===== config.mk =====
export PLATFORM = ihp-sg13g2
export DESIGN_NAME = spiker_frame_ctrl
export DESIGN_NICKNAME = d
export VERILOG_FILES = /design/src/rtl/spiker_frame_ctrl.sv
export SDC_FILE = /design/constraint.sdc
export NUM_CORES = 1
export LEC_CHECK = 0
export BUFFER_PORTS_ARGS = -buffer_cell sg13g2_buf_2
export CAP_MARGIN = 20
export CORE_ASPECT_RATIO = 2
export CORE_UTILIZATION = 44
export DETAILED_ROUTE_END_ITERATION = 7
export GPL_ROUTABILITY_DRIVEN = 1
export PLACE_DENSITY = 0.79
export SETUP_SLACK_MARGIN = 0.1
export SYNTH_ARGS = -nofsm -noshare
export SYNTH_HDL_FRONTEND = slang
export SYNTH_SLANG_ARGS = --single-unit

===== constraint.sdc =====
create_clock -name clk_i -period 1.35 [get_ports clk_i]
set_clock_uncertainty 0.2 [all_clocks]
set_input_delay 0.135 -clock clk_i [delete_from_list [all_inputs] [get_ports clk_i]]
set_output_delay 0.135 -clock clk_i [all_outputs]
set_load 0.01 [all_outputs]

===== src/rtl/spiker_frame_ctrl.sv =====
// ============================================================================
// spiker_frame_ctrl
// ----------------------------------------------------------------------------
// Sequences one spike frame through the spiker core. The controller does four
// things:
//   - It reads the N_WORDS spike words from the adapter register file, one
//     word at a time.
//   - It streams those words to the core over a valid/ready input channel.
//   - It collects the core's N_WORDS result words and writes each one back
//     into the result register file with a one-cycle write strobe.
//   - It reports busy, done and timeout status, and raises an irq pulse when
//     a frame completes or times out.
//
// Ports
//   clk_i            clock
//   rst_ni           asynchronous active-low reset
//   start_i          one-cycle start pulse; ignored while a frame is running
//   abort_i          one-cycle abort pulse; returns to idle without done/irq
//   rd_idx_o         index of the spike register being read
//   rd_data_i        combinational read data for rd_idx_o
//   core_in_valid_o  input beat valid
//   core_in_ready_i  core accepts the input beat
//   core_in_data_o   input beat data; the tail bits of the last word are zeroed
//   core_in_last_o   marks the final input beat
//   core_out_valid_i result beat valid
//   core_out_ready_o controller accepts the result beat
//   core_out_data_i  result beat data
//   res_we_o         result register write strobe (registered)
//   res_idx_o        result register index
//   res_data_o       result register data
//   busy_o           a frame is in progress
//   done_o           sticky frame-complete flag, cleared by the next start
//   err_timeout_o    sticky result-timeout flag, cleared by the next start
//   irq_o            one-cycle pulse on completion or timeout
// ============================================================================
module spiker_frame_ctrl #(
   parameter  int WIDTH          = 32,
   parameter  int N_SPIKES       = 784,
   parameter  int TIMEOUT_CYCLES = 4096,
   localparam int N_WORDS        = (N_SPIKES + WIDTH - 1) / WIDTH,
   localparam int IW             = (N_WORDS > 1) ? $clog2(N_WORDS) : 1
) (
   input  logic             clk_i,
   input  logic             rst_ni,
   input  logic             start_i,
   input  logic             abort_i,
   output logic [IW-1:0]    rd_idx_o,
   input  logic [WIDTH-1:0] rd_data_i,
   output logic             core_in_valid_o,
   input  logic             core_in_ready_i,
   output logic [WIDTH-1:0] core_in_data_o,
   output logic             core_in_last_o,
   input  logic             core_out_valid_i,
   output logic             core_out_ready_o,
   input  logic [WIDTH-1:0] core_out_data_i,
   output logic             res_we_o,
   output logic [IW-1:0]    res_idx_o,
   output logic [WIDTH-1:0] res_data_o,
   output logic             busy_o,
   output logic             done_o,
   output logic             err_timeout_o,
   output logic             irq_o
);

   // Number of valid spike bits in the last word. Zero means the word is full.
   localparam int TAIL = N_SPIKES % WIDTH;

   // res_cnt must be able to hold N_WORDS itself, so it can be one bit wider than IW.
   localparam int CW = $clog2(N_WORDS + 1);

   // The timer only ever holds 0 .. TIMEOUT_CYCLES-1.
   localparam int TW = (TIMEOUT_CYCLES > 1) ? $clog2(TIMEOUT_CYCLES) : 1;

   localparam logic [IW-1:0]    LAST_IDX  = IW'(N_WORDS - 1);
   localparam logic [CW-1:0]    FULL_CNT  = CW'(N_WORDS);
   localparam logic [TW-1:0]    TMO_LAST  = TW'(TIMEOUT_CYCLES - 1);
   localparam logic [WIDTH-1:0] TAIL_MASK = (TAIL == 0) ? {WIDTH{1'b1}}
                                                         : ({WIDTH{1'b1}} >> (WIDTH - TAIL));

   typedef enum logic [1:0] {
      IDLE,
      FEED,
      DRAIN,
      FINISH
   } state_t;

   state_t           state;
   state_t           state_next;

   logic [IW-1:0]    feed_cnt;
   logic [CW-1:0]    res_cnt;
   logic [TW-1:0]    timer;

   logic             in_valid;
   logic             in_last;
   logic             in_fire;
   logic             out_ready;
   logic             out_fire;
   logic             res_full;
   logic             tmo_hit;
   logic             start_ok;

   logic             done_q;
   logic             err_q;
   logic             irq_q;

   logic             res_we_p1;
   logic [IW-1:0]    res_idx_p1;
   logic [WIDTH-1:0] res_data_p1;

   // Zero the spike bits beyond N_SPIKES on the final word of the frame.
   function automatic logic [WIDTH-1:0] tail_mask(input logic [WIDTH-1:0] data,
                                                  input logic             last);
      return last ? (data & TAIL_MASK) : data;
   endfunction

   assign res_full = (res_cnt == FULL_CNT);
   assign start_ok = (state == IDLE) && start_i && !abort_i;

   // ------------------------------------------------------------------------
   // FSM state register
   // ------------------------------------------------------------------------
   always_ff @(posedge clk_i or negedge rst_ni) begin
      if (!rst_ni) begin
         state <= IDLE;
      end else begin
         state <= state_next;
      end
   end

   // ------------------------------------------------------------------------
   // FSM next state and handshake outputs
   // ------------------------------------------------------------------------
   always_comb begin
      state_next = state;
      in_valid   = 1'b0;
      out_ready  = 1'b0;
      tmo_hit    = 1'b0;
      unique case (state)
         IDLE: begin
            if (start_i && !abort_i) begin
               state_next = FEED;
            end
         end
         FEED: begin
            // Abort removes valid/ready in the same cycle, so no beat can fire.
            in_valid  = !abort_i;
            out_ready = !abort_i && !res_full;
            if (abort_i) begin
               state_next = IDLE;
            end else if (core_in_ready_i && (feed_cnt == LAST_IDX)) begin
               state_next = DRAIN;
            end
         end
         DRAIN: begin
            out_ready = !abort_i && !res_full;
            if (abort_i) begin
               state_next = IDLE;
            end else if (res_full) begin
               state_next = FINISH;
            end else if (!core_out_valid_i && (timer == TMO_LAST)) begin
               tmo_hit    = 1'b1;
               state_next = IDLE;
            end
         end
         FINISH: begin
            state_next = IDLE;
         end
         default: begin
            state_next = IDLE;
         end
      endcase
   end

   assign in_fire  = in_valid && core_in_ready_i;
   assign out_fire = out_ready && core_out_valid_i;
   assign in_last  = in_valid && (feed_cnt == LAST_IDX);

   // ------------------------------------------------------------------------
   // Frame counters, timeout timer and sticky status
   // ------------------------------------------------------------------------
   always_ff @(posedge clk_i or negedge rst_ni) begin
      if (!rst_ni) begin
         feed_cnt <= '0;
         res_cnt  <= '0;
         timer    <= '0;
         done_q   <= 1'b0;
         err_q    <= 1'b0;
         irq_q    <= 1'b0;
      end else begin
         irq_q <= 1'b0;

         if (start_ok) begin
            feed_cnt <= '0;
            res_cnt  <= '0;
            done_q   <= 1'b0;
            err_q    <= 1'b0;
         end

         if (in_fire) begin
            feed_cnt <= feed_cnt + 1'b1;
         end

         if (out_fire) begin
            res_cnt <= res_cnt + 1'b1;
         end

         // The timer measures DRAIN cycles since the most recent result beat.
         // Quiet cycles spent in FEED do not count towards the timeout.
         if (state == DRAIN) begin
            if (out_fire) begin
               timer <= '0;
            end else if (!tmo_hit) begin
               timer <= timer + 1'b1;
            end
         end else begin
            timer <= '0;
         end

         if (tmo_hit) begin
            err_q <= 1'b1;
            irq_q <= 1'b1;
         end

         if ((state == FINISH) && !abort_i) begin
            done_q <= 1'b1;
            irq_q  <= 1'b1;
         end
      end
   end

   // ------------------------------------------------------------------------
   // Stage p1: registered result write-back
   // ------------------------------------------------------------------------
   always_ff @(posedge clk_i or negedge rst_ni) begin
      if (!rst_ni) begin
         res_we_p1   <= 1'b0;
         res_idx_p1  <= '0;
         res_data_p1 <= '0;
      end else begin
         res_we_p1 <= out_fire;
         if (out_fire) begin
            res_idx_p1  <= res_cnt[IW-1:0];
            res_data_p1 <= core_out_data_i;
         end
      end
   end

   assign rd_idx_o         = feed_cnt;
   assign core_in_valid_o  = in_valid;
   assign core_in_last_o   = in_last;
   assign core_in_data_o   = in_valid ? tail_mask(rd_data_i, in_last) : '0;
   assign core_out_ready_o = out_ready;
   assign res_we_o         = res_we_p1;
   assign res_idx_o        = res_idx_p1;
   assign res_data_o       = res_data_p1;
   assign busy_o           = (state != IDLE);
   assign done_o           = done_q;
   assign err_timeout_o    = err_q;
   assign irq_o            = irq_q;

endmodule


## Word-level counts from Yosys, hierarchy flattened

Cells that the tools add are included.
W data, S select, Z words.

- Bits in registers: 65
- Input bits: 70
- Output and inout bits: 82
- Logic and storage cells: 70

- Add/subtract/negate cells: 3
- Equality and inequality tests: 10
- Mux-type cells: 26
- Reductions and logical operators: 21

Operator list:

| kind | count |
|---|---|
| $mux W32 | 2 |
| $mux W12 | 3 |
| $mux W5 | 3 |
| $add A12 B1 Y12 const B | 1 |
| $eq A12 B12 Y1 const B | 1 |
| $mux W2 | 6 |
| $mux W1 | 11 |
| $add A5 B1 Y5 const B | 2 |
| $eq A5 B5 Y1 const B | 2 |
| $logic_and A1 B1 Y1 | 10 |
| $reduce_bool A2 Y1 | 5 |
| $pmux W2 S4 | 1 |
| $ne A3 B3 Y1 const B | 2 |
| $eq A2 B2 Y1 const B | 2 |
| $ne A4 B4 Y1 const B | 1 |
| $logic_not A1 Y1 | 3 |
| $reduce_and A3 Y1 | 1 |
| $eq A2 B1 Y1 const B | 1 |
| $logic_not A2 Y1 | 1 |
| $ne A2 B1 Y1 const B | 1 |
| $reduce_or A2 Y1 | 1 |

## Longest topological paths before layout

Gate-level depths: netlist of the first run.

- Depth after elaboration: 9
- Depth in mapped cells: 9
- Depth with buffers taken out: 6

## Least setup slack after synthesis of the first run

Ideal clock, no wire load.

- Kind: reg2reg
- From: register timer[0]
- To: register timer[10]
- Setup time: 0.129 ns
- Arrival time: 0.983 ns
- Required time: 1.021 ns
- Path slack: 0.038 ns
- Stages on the path, launching flop included: 7
- Path buffers: 1
- Period minus slack after synthesis: 1.312 ns
- Path through: dfrbpq_1 -> and4_1 -> buf_8 -> nand3_1 -> nor4_2 -> nand2_2 -> o21ai_1

- Word-level cells in the longest chain between the ends: 7

RTL lines:

| element | line | RTL |
|---|---|---|
| from (decl) | 92 | `logic [TW-1:0] timer;` |
| from (signal assigned) | 214 | `timer <= timer + 1'b1;` |
| branches (longest 7 deep; another with $add A12 B1 Y12) | -- |  |

Parallel ways; which one is timed is not known. The select of a mux whose other input is x is not followed.
A chain may end at the register's enable or synchronous reset.

## Final worst setup path of the first run

- From: register state[0]
- To: output port core_in_data_o[19]

- Word-level cells in the longest chain between the ends: 5

RTL lines:

| element | line | RTL |
|---|---|---|
| from (decl) | 87 | `state_t state;` |
| from (signal assigned) | 127 | `state <= state_next;` |
| $eq A2 B1 Y1 * | 139 | `unique case (state)` |
| $mux W1 * | 139 |  |
| $logic_and A1 B1 Y1 | 177 | `assign in_last = in_valid && (feed_cnt == LAST_IDX);` |
| $mux W32 | 114 | `return last ? (data & TAIL_MASK) : data;` |
| $mux W32 * | 252 | `assign core_in_data_o = in_valid ? tail_mask(rd_data_i, in_last) : '0;` |
| to (decl) | 51 | `output logic [WIDTH-1:0] core_in_data_o,` |

Mark *: on every way between the ends. The rest lies on a longest branch, timed or not.

==> results.json, run 1 <==
{
  "final_nets": 640,
  "clockPowerShare": 0.394,
  "dr_wl_metal4_mm": 1.07,
  "antenna_found_initial": 0,
  "cap_violations": 0,
  "hp-class": "input port to register",
  "htree_levels": 4,
  "place_hpwl_mm": 10.9,
  "yosysSeqAreaShare": 0.581,
  "syn2layout_area_growth_pct": 77.8,
  "grt_max_degree": 17,
  "cp_max_fo": 6,
  "well_tap_count": 0,
  "die_w_um": 114,
  "boundaryPins": 152,
  "cts_tree": "done",
  "p_switching_mw": 1.14,
  "cts_root_buffer": "buf_8",
  "wl_metal3_mm": 6.32,
  "drt-initial-drc-count": 181,
  "fillCellCount": 395,
  "rsz0062_at_grt": "true",
  "clk_pin_slew_ns": 0.03,
  "grt_pass1_vias": 3151,
  "status": "complete, but fails checks",
  "hold_slack_ns": 0.0847,
  "cellLeakagePower_nw": 272,
  "num_rows": 41,
  "critPathSlowestCell": "dfrbpq_2",
  "metal2_length_mm": 8.78,
  "syn_nets": 336,
  "initial_core_util": 0.452,
  "dp.cells": 459,
  "slew_viol_final": 0,
  "fin_cells": 583,
  "crit_type": "register to output pin",
  "p_int_mw": 5.22,
  "synthCells": 266,
  "report.final.setup_viol": 55,
  "grt_usage": 0.100,
  "worstSkewPairLatency_ns": 0.29,
  "path_cells": "inv_4, nor3_2, inv_2, nor2_2, buf_8, and2_1, buf_2",
  "total_power_mw": 6.36,
  "rr_startpoint": "state[1]",
  "die_height_um": 193,
  "ant_nets": 0,
  "core_region_area_mm2": 0.0121,
  "die-area_mm2": 0.0220,
  "place_congestion": 0.653,
  "vias": 3227,
  "mostFrequentLayoutCells": "buf_2 (165), buf_1 (62), dfrbpq_1 (55)",
  "drc": 0,
  "final_util": 0.804,
  "fin_area_mm2": 0.00974,
  "drive_above_1_share": 0.431,
  "drv_fanout": 1,
  "grt_pass1_wl_mm": 23.4,
  "placed_area_mm2": 0.00720,
  "critPathBufInv": 4,
  "powerDensity_mw_per_mm2": 653,
  "switching_share": 0.179,
  "netlist_area_mm2": 0.00548,
  "routedWlPerCell_um": 27.7,
  "min-delay-start": "abort_i",
  "cp_data_arrival_time_ns": 1.15,
  "tightest_slew_ns": 0.265,
  "start_kind": "register",
  "synth-seq-cells": 65,
  "peakVddDrop_uv": 4050,
  "ys_warn_count": 1,
  "seq_power_share": 0.475,
  "fin_ws_ns": -0.133,
  "crit_path_start": "state[0]",
  "routed_wl_mm": 16.2,
  "crit_required_ns": 1.01,
  "drt-pass1-iter-count": 4,
  "numCtsBuffers": 17,
  "final.min_clock_period_ns": 1.48,
  "antenna_cells": 0,
  "comb_power_share": 0.131,
  "violations": "max-fanout violations, negative setup slack",
  "fin_crit_sh": 1.10,
  "end_kind": "output pin",
  "slowest_delay_ns": 0.21,
  "clock_path_buffers": 2,
  "fmax_mhz": 674,
  "max_slew_margin": 0.894,
  "critical-path-top-delay-family": "simple AND/OR/NAND/NOR gates",
  "synth.distinct_cells": 31,
  "vias_per_cell": 5.54,
  "final_common_cell": "buf_2",
  "preCtsSetupSlack_ns": -0.0104,
  "grt_remaining_overflow": 0,
  "cts_sinks": 65,
  "avgSynthCellArea_um2": 20.6,
  "setup_tns_ns": -4.14,
  "port_buffers": 151,
  "hold_violations": 0
}
power by group through the flow:
stage	sequential, mW	combinational (mW)	clock [mW]
2_1_floorplan	3.08	0.212	0
3_3_place_gp	3.03	0.639	0
3_5_place_dp	3.03	0.651	0
4_1_cts	3.02	0.778	2.54
5_1_grt	3.04	0.891	2.63
6_report	3.02	0.832	2.51
worst register-to-register path: stages, from the launching register on:
cell and delay [ns]:
dfrbpq_2 0.21, buf_8 0.09, buf_8 0.07, buf_8 0.07, nand2b_2 0.12, nor3_2 0.12, buf_2 0.12, a21oi_2 0.05
a21o_1 0.13, a21o_1 0.11
layout make-up:
class	count	area, um2	area share
clock buffers	17	749	0.0769
clock inverters	15	81.6	0.00838
inverters	11	74.4	0.00764
multi-input cells	181	2210	0.227
flip-flops and latches	65	3200	0.329
repair buffers	294	3420	0.351
kinds of logic after synthesis:
| group | count (synthesis) | synth area share |
|---|---|---|
| XOR/XNOR | 12 | 0.0318 |
| multiplexers | 37 | 0.122 |
| AND/OR/NAND/NOR | 95 | 0.163 |
| AO/OA/AOI/OAI | 37 | 0.0682 |
| buffers and inverters | 20 | 0.0338 |
| flip-flops | 65 | 0.581 |
what timing repair did:
| action | CTS | global route |
|---|---|---|
| gates resized for setup | 64 | 32 |
| pin swaps | 47 | 27 |
| hold endpoints to repair | 54 | 2 |
| setup buffers | 39 | 16 |
| hold buffers | 36 | 1 |
| setup endpoints to repair | 81 | 100 |
metal layers:
layer	GRT usage	up-vias	share of wire
Metal5	0	-	0
Metal4	0.00106	0	0.066
Metal3	0.134	145	0.39
Metal2	0.280	1486	0.54
Metal1	-	1596	-
sequential cells by signal (all words and copies together), names as in the netlist:
| register | flops |
|---|---|
| err_timeout_o | 1 |
| res_idx_o | 5 |
| timer | 12 |
| res_data_o | 32 |
| irq_o | 1 |
| res_cnt | 5 |
| state | 2 |
| done_o | 1 |
| res_we_o | 1 |
| rd_idx_o | 5 |
synth_stat cells (all sizes together):
cell / number / area [um2]
nand2: 15 / 116
nor2: 7 / 50.8
mux2: 37 / 671
and2: 39 / 356
buf: 9 / 120
nand2b: 4 / 36.3
inv: 11 / 65.3
or2: 2 / 18.1
a21o: 8 / 102
nor4: 4 / 65.3
xor2: 9 / 131
a221oi: 1 / 14.5
nand4: 4 / 43.5
dfrbpq: 65 / 3180
o21ai: 21 / 191
a21oi: 5 / 45.4
and4: 2 / 29.0
a22oi: 2 / 21.7
nand3b: 2 / 25.4
nor2b: 3 / 27.2
nand3: 6 / 54.4
xnor2: 3 / 43.5
nor3: 7 / 70.8
final timing paths:
| kind | endpoint | slack [ns] | cells after the start |
|---|---|---|---|
| worst max-delay path | core_in_data_o[19] | -0.13 | 7 |
| min in group asynchronous | irq_o | 0.26 | 2 |
| max in group asynchronous | res_data_o[26] | 0.31 | 4 |
| worst min register to register | rd_idx_o[4] | 0.09 | 1 |
| worst max register to register | res_cnt[4] | -0.04 | 9 |
| worst min-delay path | done_o | 0.08 | 4 |
(Power assumes the default switching activity.)
==> run 2: changes to the inputs <==
--- a/config.mk
+++ b/config.mk
@@ -5,13 +5,14 @@
 export SDC_FILE = /design/constraint.sdc
 export NUM_CORES = 1
 export LEC_CHECK = 0
+export ABC_AREA = 1
 export BUFFER_PORTS_ARGS = -buffer_cell sg13g2_buf_2
 export CAP_MARGIN = 20
 export CORE_ASPECT_RATIO = 2
-export CORE_UTILIZATION = 44
+export CORE_UTILIZATION = 43
 export DETAILED_ROUTE_END_ITERATION = 7
 export GPL_ROUTABILITY_DRIVEN = 1
-export PLACE_DENSITY = 0.79
+export PLACE_DENSITY = 0.77
 export SETUP_SLACK_MARGIN = 0.1
 export SYNTH_ARGS = -nofsm -noshare
 export SYNTH_HDL_FRONTEND = slang
==> run 2 against run 1 <==
The flow still finishes with violations (max-fanout violations, negative setup slack). Fmax is 7.8% lower. Register-to-register slack got worse by 0.22 ns. Wire length rose by 4.8%. Final cell count grew 1.7%. Die area is essentially flat. Sequential power up 25%. First-iteration DRC count fell by 5.5%. Synthesized area decreased by 2.2%. Critical path depth is 2 higher. Non-clock buffer count down 4. Hold slack worse by 0.0021 ns.
==> results.json, run 2 <==
{
  "mostFrequentLayoutCells": "buf_2 (161), buf_1 (64), dfrbpq_1 (59)",
  "synth.distinct_cells": 24,
  "clock_path_buffers": 2,
  "peakVddDrop_uv": 6270,
  "rr_startpoint": "timer[2]",
  "num_rows": 41,
  "synth_top_area_cell": "dfrbpq_1",
  "vias": 3243,
  "rr_endpoint": "timer[2]",
  "largest_reg_flops": 32,
  "setup_tns_ns": -11.23,
  "grt_pass1_wl_mm": 24.2,
  "tightest_slew_ns": 0.250,
  "yosys.area_share.xor_xnor": 0.0135,
  "antenna_cells": 0,
  "min-delay-start": "abort_i",
  "crit_type": "register to register",
  "hp-class": "input port to register",
  "grt_pass1_vias": 3183,
  "synth_top_area_frac": 0.594,
  "ant_nets": 0,
  "path_cells": "nand3_1, nor3_2, nand4_1, nor3_2, inv_2, nor2b_2, nand4_1, buf_4, o21ai_1",
  "rsz0062_at_grt": "true",
  "fillCellCount": 401,
  "synth_compound_area_frac": 0.0724,
  "die_height_um": 193,
  "rr_worst_depth": 9,
  "hold_violations": 0,
  "netlist_area_mm2": 0.00536,
  "r2r_slack_ns": -0.26,
  "yosys-top-cells-count": "dfrbpq_1 (65), inv_1 (34), mux2_1 (32), o21ai_1 (28), nand2_1 (21)",
  "fin_cells": 593,
  "final_common_cell": "buf_2",
  "min_to": "done_o",
  "htree_levels": 4,
  "drive_above_1_share": 0.460,
  "place_congestion": 0.653,
  "fin_area_mm2": 0.00974,
  "grt_busiest_layer": "Metal2",
  "core_region_area_mm2": 0.0121,
  "metal3_usage": 0.134,
  "synth.top_cells.by_area": "dfrbpq_1 (59%), mux2_1 (11%), o21ai_1 (4.7%)",
  "report.final.setup_viol": 94,
  "synthSimpleGateAreaFrac": 0.160,
  "boundaryPins": 152,
  "drv_fanout": 1,
  "final_nets": 650,
  "cp_data_arrival_time_ns": 1.55,
  "hold_depth": 6,
  "port_buffers": 151,
  "grt_usage": 0.103,
  "synth_comb_area_leader": "simple AND/OR/NAND/NOR gates",
  "cellLeakagePower_nw": 270,
  "worstSkewPairLatency_ns": 0.29,
  "cts_root_buffer": "buf_8",
  "routed_wl_mm": 16.9,
  "grt_remaining_overflow": 0,
  "place_hpwl_mm": 10.7,
  "violations": "max-fanout violations, negative setup slack",
  "drt-initial-drc-count": 171,
  "yosysMostFrequentCell": "dfrbpq_1",
  "die-area_mm2": 0.0220,
  "slowest_delay_ns": 0.20,
  "antenna_found_initial": 0,
  "fin_crit_sh": 1.19,
  "drc": 0,
  "synth-seq-cells": 65,
  "numCtsBuffers": 17,
  "cts_tree": "done",
  "drt-pass1-iter-count": 4,
  "fmax_mhz": 622,
  "vias_per_cell": 5.47,
  "well_tap_count": 0,
  "hold_slack_ns": 0.0826,
  "syn_nets": 351,
  "cp_max_fo": 8,
  "ys_warn_count": 1,
  "use_metal4": 0.00234,
  "muxShareOfSynthArea": 0.108,
  "fin_ws_ns": -0.258,
  "cts_sinks": 65,
  "routedWlPerCell_um": 28.6,
  "yosysSeqAreaShare": 0.594,
  "die_w_um": 114,
  "cap_violations": 0,
  "slew_viol_final": 0,
  "placed_area_mm2": 0.00721,
  "max_slew_margin": 0.900,
  "syn2layout_area_growth_pct": 81.6,
  "synth_flop_cell": "dfrbpq_1",
  "end_kind": "register",
  "crit_required_ns": 1.30,
  "start_kind": "register",
  "avgSynthCellArea_um2": 19.1,
  "initial_core_util": 0.442,
  "final.min_clock_period_ns": 1.61,
  "total_power_mw": 9.03,
  "dp.cells": 481,
  "grt_max_degree": 17,
  "status": "complete, but fails checks",
  "use_metal2": 0.294,
  "clk_pin_slew_ns": 0.03,
  "powerDensity_mw_per_mm2": 927,
  "synthCells": 281,
  "critPathSlowestCell": "nand4_1"
}
## run 2: cell count changes after synthesis, sizes merged, moves of 6 or more
cell	before	now
and3	0	16
a21o	8	2
and2	39	3
nor2	7	16
nand2	15	21
inv	11	36
xor2	9	1
nor2b	3	19
o21ai	21	28
a21oi	5	12
## run 2: worst max-delay path by stage
| stage | startpoint | endpoint | slack, ns | depth (start not counted) |
|---|---|---|---|---|
| 2_1_floorplan | timer[0] | timer[0] | -0.27 | 9 |
| 3_3_place_gp | res_cnt[0] | res_data_o[24] | -0.11 | 8 |
| 3_5_place_dp | timer[2] | timer[9] | -0.13 | 9 |
| 4_1_cts | timer[2] | timer[9] | -0.12 | 9 |
| 5_1_grt | timer[1] | timer[2] | -0.36 | 9 |
| 6_report | timer[2] | timer[2] | -0.26 | 9 |
## run 2: per-stage QoR
stage	setup WS [ns]	util
global placement	-0.109	0.594
CTS	-0.121	0.778
finish	-0.258	0.803
detailed placement	-0.125	0.594
floorplan	-0.266	-
global route	-0.358	0.803
## run 2: kinds of logic after synthesis
logic type,Yosys count
AO/OA/AOI/OAI,42
XOR/XNOR,5
buffers and inverters,46
flip-flops,65
multiplexers,32
AND/OR/NAND/NOR,91
## run 2: what timing repair did
| action | CTS | global route |
|---|---|---|
| endpoints found under the hold margin | 49 | 0 |
| setup endpoints to repair | 96 | 100 |
| hold buffers | 36 | 0 |
| gates resized for setup | 72 | 41 |
| pin swaps | 19 | 14 |
| cloned | 0 | 0 |
| setup buffers | 31 | 13 |
## run 2: where the power goes
| group | internal [mW] | switching [mW] |
|---|---|---|
| registers | 3.53 | 0.260 |
| logic | 1.55 | 1.17 |
| clock network | 1.80 | 0.719 |
## run 2: area by class of cell
class / instances / area [um2] / share of cell area
repair buffers: 290 / 3400 / 0.349
flip-flops and latches: 65 / 3200 / 0.328
multi-input cells: 170 / 2080 / 0.213
clock buffers: 17 / 749 / 0.0769
inverters: 36 / 241 / 0.0248
clock inverters: 15 / 81.6 / 0.00838
## run 2: routing by layer
metal	wire length, um	share of wire
Metal3	6230	0.37
Metal2	9890	0.58
Metal4	819	0.048
Metal5	0	0
## run 2: worst max-delay path, delay by kind of cell (launching register included)
family	cells	cell delay, ns
AND/OR/NAND/NOR	6	0.84
buffers and inverters	2	0.21
flip-flops	1	0.18
AO/OA/AOI/OAI	1	0.05
==> run 3: changes to the inputs <==
--- a/config.mk
+++ b/config.mk
@@ -13,6 +13,7 @@
 export DETAILED_ROUTE_END_ITERATION = 7
 export GPL_ROUTABILITY_DRIVEN = 1
 export PLACE_DENSITY = 0.77
+export REMOVE_ABC_BUFFERS = 1
 export SETUP_SLACK_MARGIN = 0.1
 export SYNTH_ARGS = -nofsm -noshare
 export SYNTH_HDL_FRONTEND = slang
==> run 3 against run 2 <==
The flow still finishes with violations (max-fanout violations, negative setup slack). Clock power is essentially flat. Register-to-register slack gained 0.12 ns. Wire length shrank 2.9%. Global-route usage shrank 0.62 points. Setup slack gained 0.12 ns. Sequential power shrank 1%. First-iteration DRC count grew 12%. Combinational power is essentially flat. Design area shrank 0.74%.
==> results.json, run 3 (synthesis gave the netlist of run 2 again) <==
{
  "cap_violations": 0,
  "slowest_delay_ns": 0.18,
  "peakVddDrop_uv": 9660,
  "placed_area_mm2": 0.00715,
  "die_w_um": 114,
  "drc": 0,
  "min_to": "err_timeout_o",
  "cp_data_arrival_time_ns": 1.46,
  "cts_root_buffer": "buf_8",
  "max_slew_margin": 0.913,
  "dp.cells": 484,
  "grt_pass1_vias": 3127,
  "routedWlPerCell_um": 27.4,
  "drv_fanout": 1,
  "well_tap_count": 0,
  "numCtsBuffers": 17,
  "crit_required_ns": 1.32,
  "comb_power_share": 0.300,
  "fin_cells": 601,
  "syn2layout_area_growth_pct": 80.3,
  "fin_area_mm2": 0.00967,
  "hold_violations": 0,
  "rr_worst_depth": 11,
  "antenna_found_initial": 0,
  "boundaryPins": 152,
  "grt_max_degree": 17,
  "core_region_area_mm2": 0.0121,
  "preCtsSetupSlack_ns": -0.134,
  "r2r_slack_ns": -0.14,
  "grt_usage": 0.0972,
  "clk_pin_slew_ns": 0.03,
  "seq_power_share": 0.418,
  "min-delay-start": "abort_i",
  "end_kind": "register",
  "drt-initial-drc-count": 192,
  "p_switching_mw": 2.10,
  "cp_max_fo": 3,
  "final_common_cell": "buf_2",
  "grt_pass1_wl_mm": 22.7,
  "status": "complete, but fails checks",
  "critPathSlowestCell": "dfrbpq_1",
  "hp-class": "input port to register",
  "largest_reg_flops": 32,
  "die-area_mm2": 0.0220,
  "rr_endpoint": "timer[9]",
  "report.final.setup_viol": 85,
  "ant_nets": 0,
  "vias_per_cell": 5.43,
  "place_congestion": 0.656,
  "powerDensity_mw_per_mm2": 928,
  "violations": "max-fanout violations, negative setup slack",
  "hold_depth": 5,
  "tightest_slew_ns": 0.217,
  "initial_core_util": 0.442,
  "rr_startpoint": "timer[2]",
  "worstSkewPairLatency_ns": 0.29,
  "final_util": 0.797,
  "htree_levels": 4,
  "setup_tns_ns": -6.30,
  "rsz0062_at_grt": "true",
  "cellLeakagePower_nw": 272,
  "port_buffers": 151,
  "drive_above_1_share": 0.439,
  "fin_ws_ns": -0.141,
  "place_hpwl_mm": 10.7,
  "routed_wl_mm": 16.4,
  "final.min_clock_period_ns": 1.49,
  "die_height_um": 193,
  "slew_viol_final": 0,
  "antenna_cells": 0,
  "p_int_mw": 6.87,
  "mostFrequentLayoutCells": "buf_2 (162), buf_1 (72), dfrbpq_1 (62)",
  "num_rows": 41,
  "switching_share": 0.235,
  "fin_crit_sh": 1.10,
  "cts_sinks": 65,
  "final_nets": 658,
  "vias": 3263,
  "clockPowerShare": 0.282,
  "start_kind": "register",
  "cpMostUsedCell": "buf_1",
  "drt-pass1-iter-count": 4,
  "crit_type": "register to register",
  "fmax_mhz": 671,
  "clock_path_buffers": 2,
  "cts_tree": "done",
  "grt_remaining_overflow": 0,
  "path_cells": "nand3_1, nor3_2, nand4_1, buf_1, buf_1, buf_1, buf_1, buf_2, nor2_1, nor2_1, a21oi_2"
}
## run 3: cell types whose count changed in the layout (fill, tap and decap cells not counted), moves of 2 or more
cell / before / now
a21oi_2: 8 / 3
dfrbpq_2: 6 / 3
a21oi_1: 4 / 9
buf_16: 26 / 23
inv_2: 9 / 11
dfrbpq_1: 59 / 62
buf_1: 64 / 72
## run 3: worst max-delay path by stage
stage           startpoint            end  slack, ns  cells after the start
3_3_place_gp      timer[2]       timer[0]      -0.06                      9
6_report          timer[2]       timer[9]      -0.14                     11
4_1_cts           timer[2]       timer[2]      -0.13                      9
3_5_place_dp      timer[2]  err_timeout_o      -0.13                      9
5_1_grt        rd_idx_o[3]       state[0]      -0.24                     13
2_1_floorplan     state[0]       timer[8]      -1.18                     10
## run 3: worst max-delay path: cells and delay by family, from the launching register on
kind | cells | cell delay (ns)
compound gates | 1 | 0.06
buf+inv | 5 | 0.40
flops | 1 | 0.18
simple gates | 5 | 0.53
## run 3: repair_timing
action / in CTS / in global routing
pin swaps: 9 / 9
resized for setup: 79 / 38
setup endpoints to repair: 98 / 99
gates cloned: 0 / 0
hold buffers: 36 / 0
setup buffers: 30 / 19
endpoints found under the hold margin: 47 / 0
## run 3: layout make-up
class / count / area [um2]
clock buffer: 17 / 749
clock inverter: 15 / 81.6
fill: 404 / 2460
inverter: 36 / 240
multi-input combinational: 170 / 2040
sequential: 65 / 3190
timing repair buffer: 298 / 3360
## run 3: per-layer routing
metal   vias to the layer above  global-route usage  share of wire  wire [um]
Metal1                     1617                   -              -          -
Metal2                     1509               0.276           0.57       9310
Metal3                      137               0.127           0.37       6110
Metal4                        0             0.00127          0.062       1020
Metal5                        -                   0              0          0
## run 3: stage by stage
stage	hold slack, ns	total power [mW]
2_1_floorplan	0.0320	4.63
3_3_place_gp	0.0761	5.57
3_5_place_dp	0.0784	5.63
4_1_cts	0.0140	8.71
5_1_grt	0.0791	9.30
6_report	0.0695	8.97
## run 3: power by group through the flow
stage	Sequential, mW	Clock, mW	Combinational, mW
finish	3.75	2.53	2.69
global route	3.80	2.65	2.86
CTS	3.73	2.54	2.43
detailed placement	3.75	0	1.88
global placement	3.73	0	1.84
floorplan	3.84	0	0.795
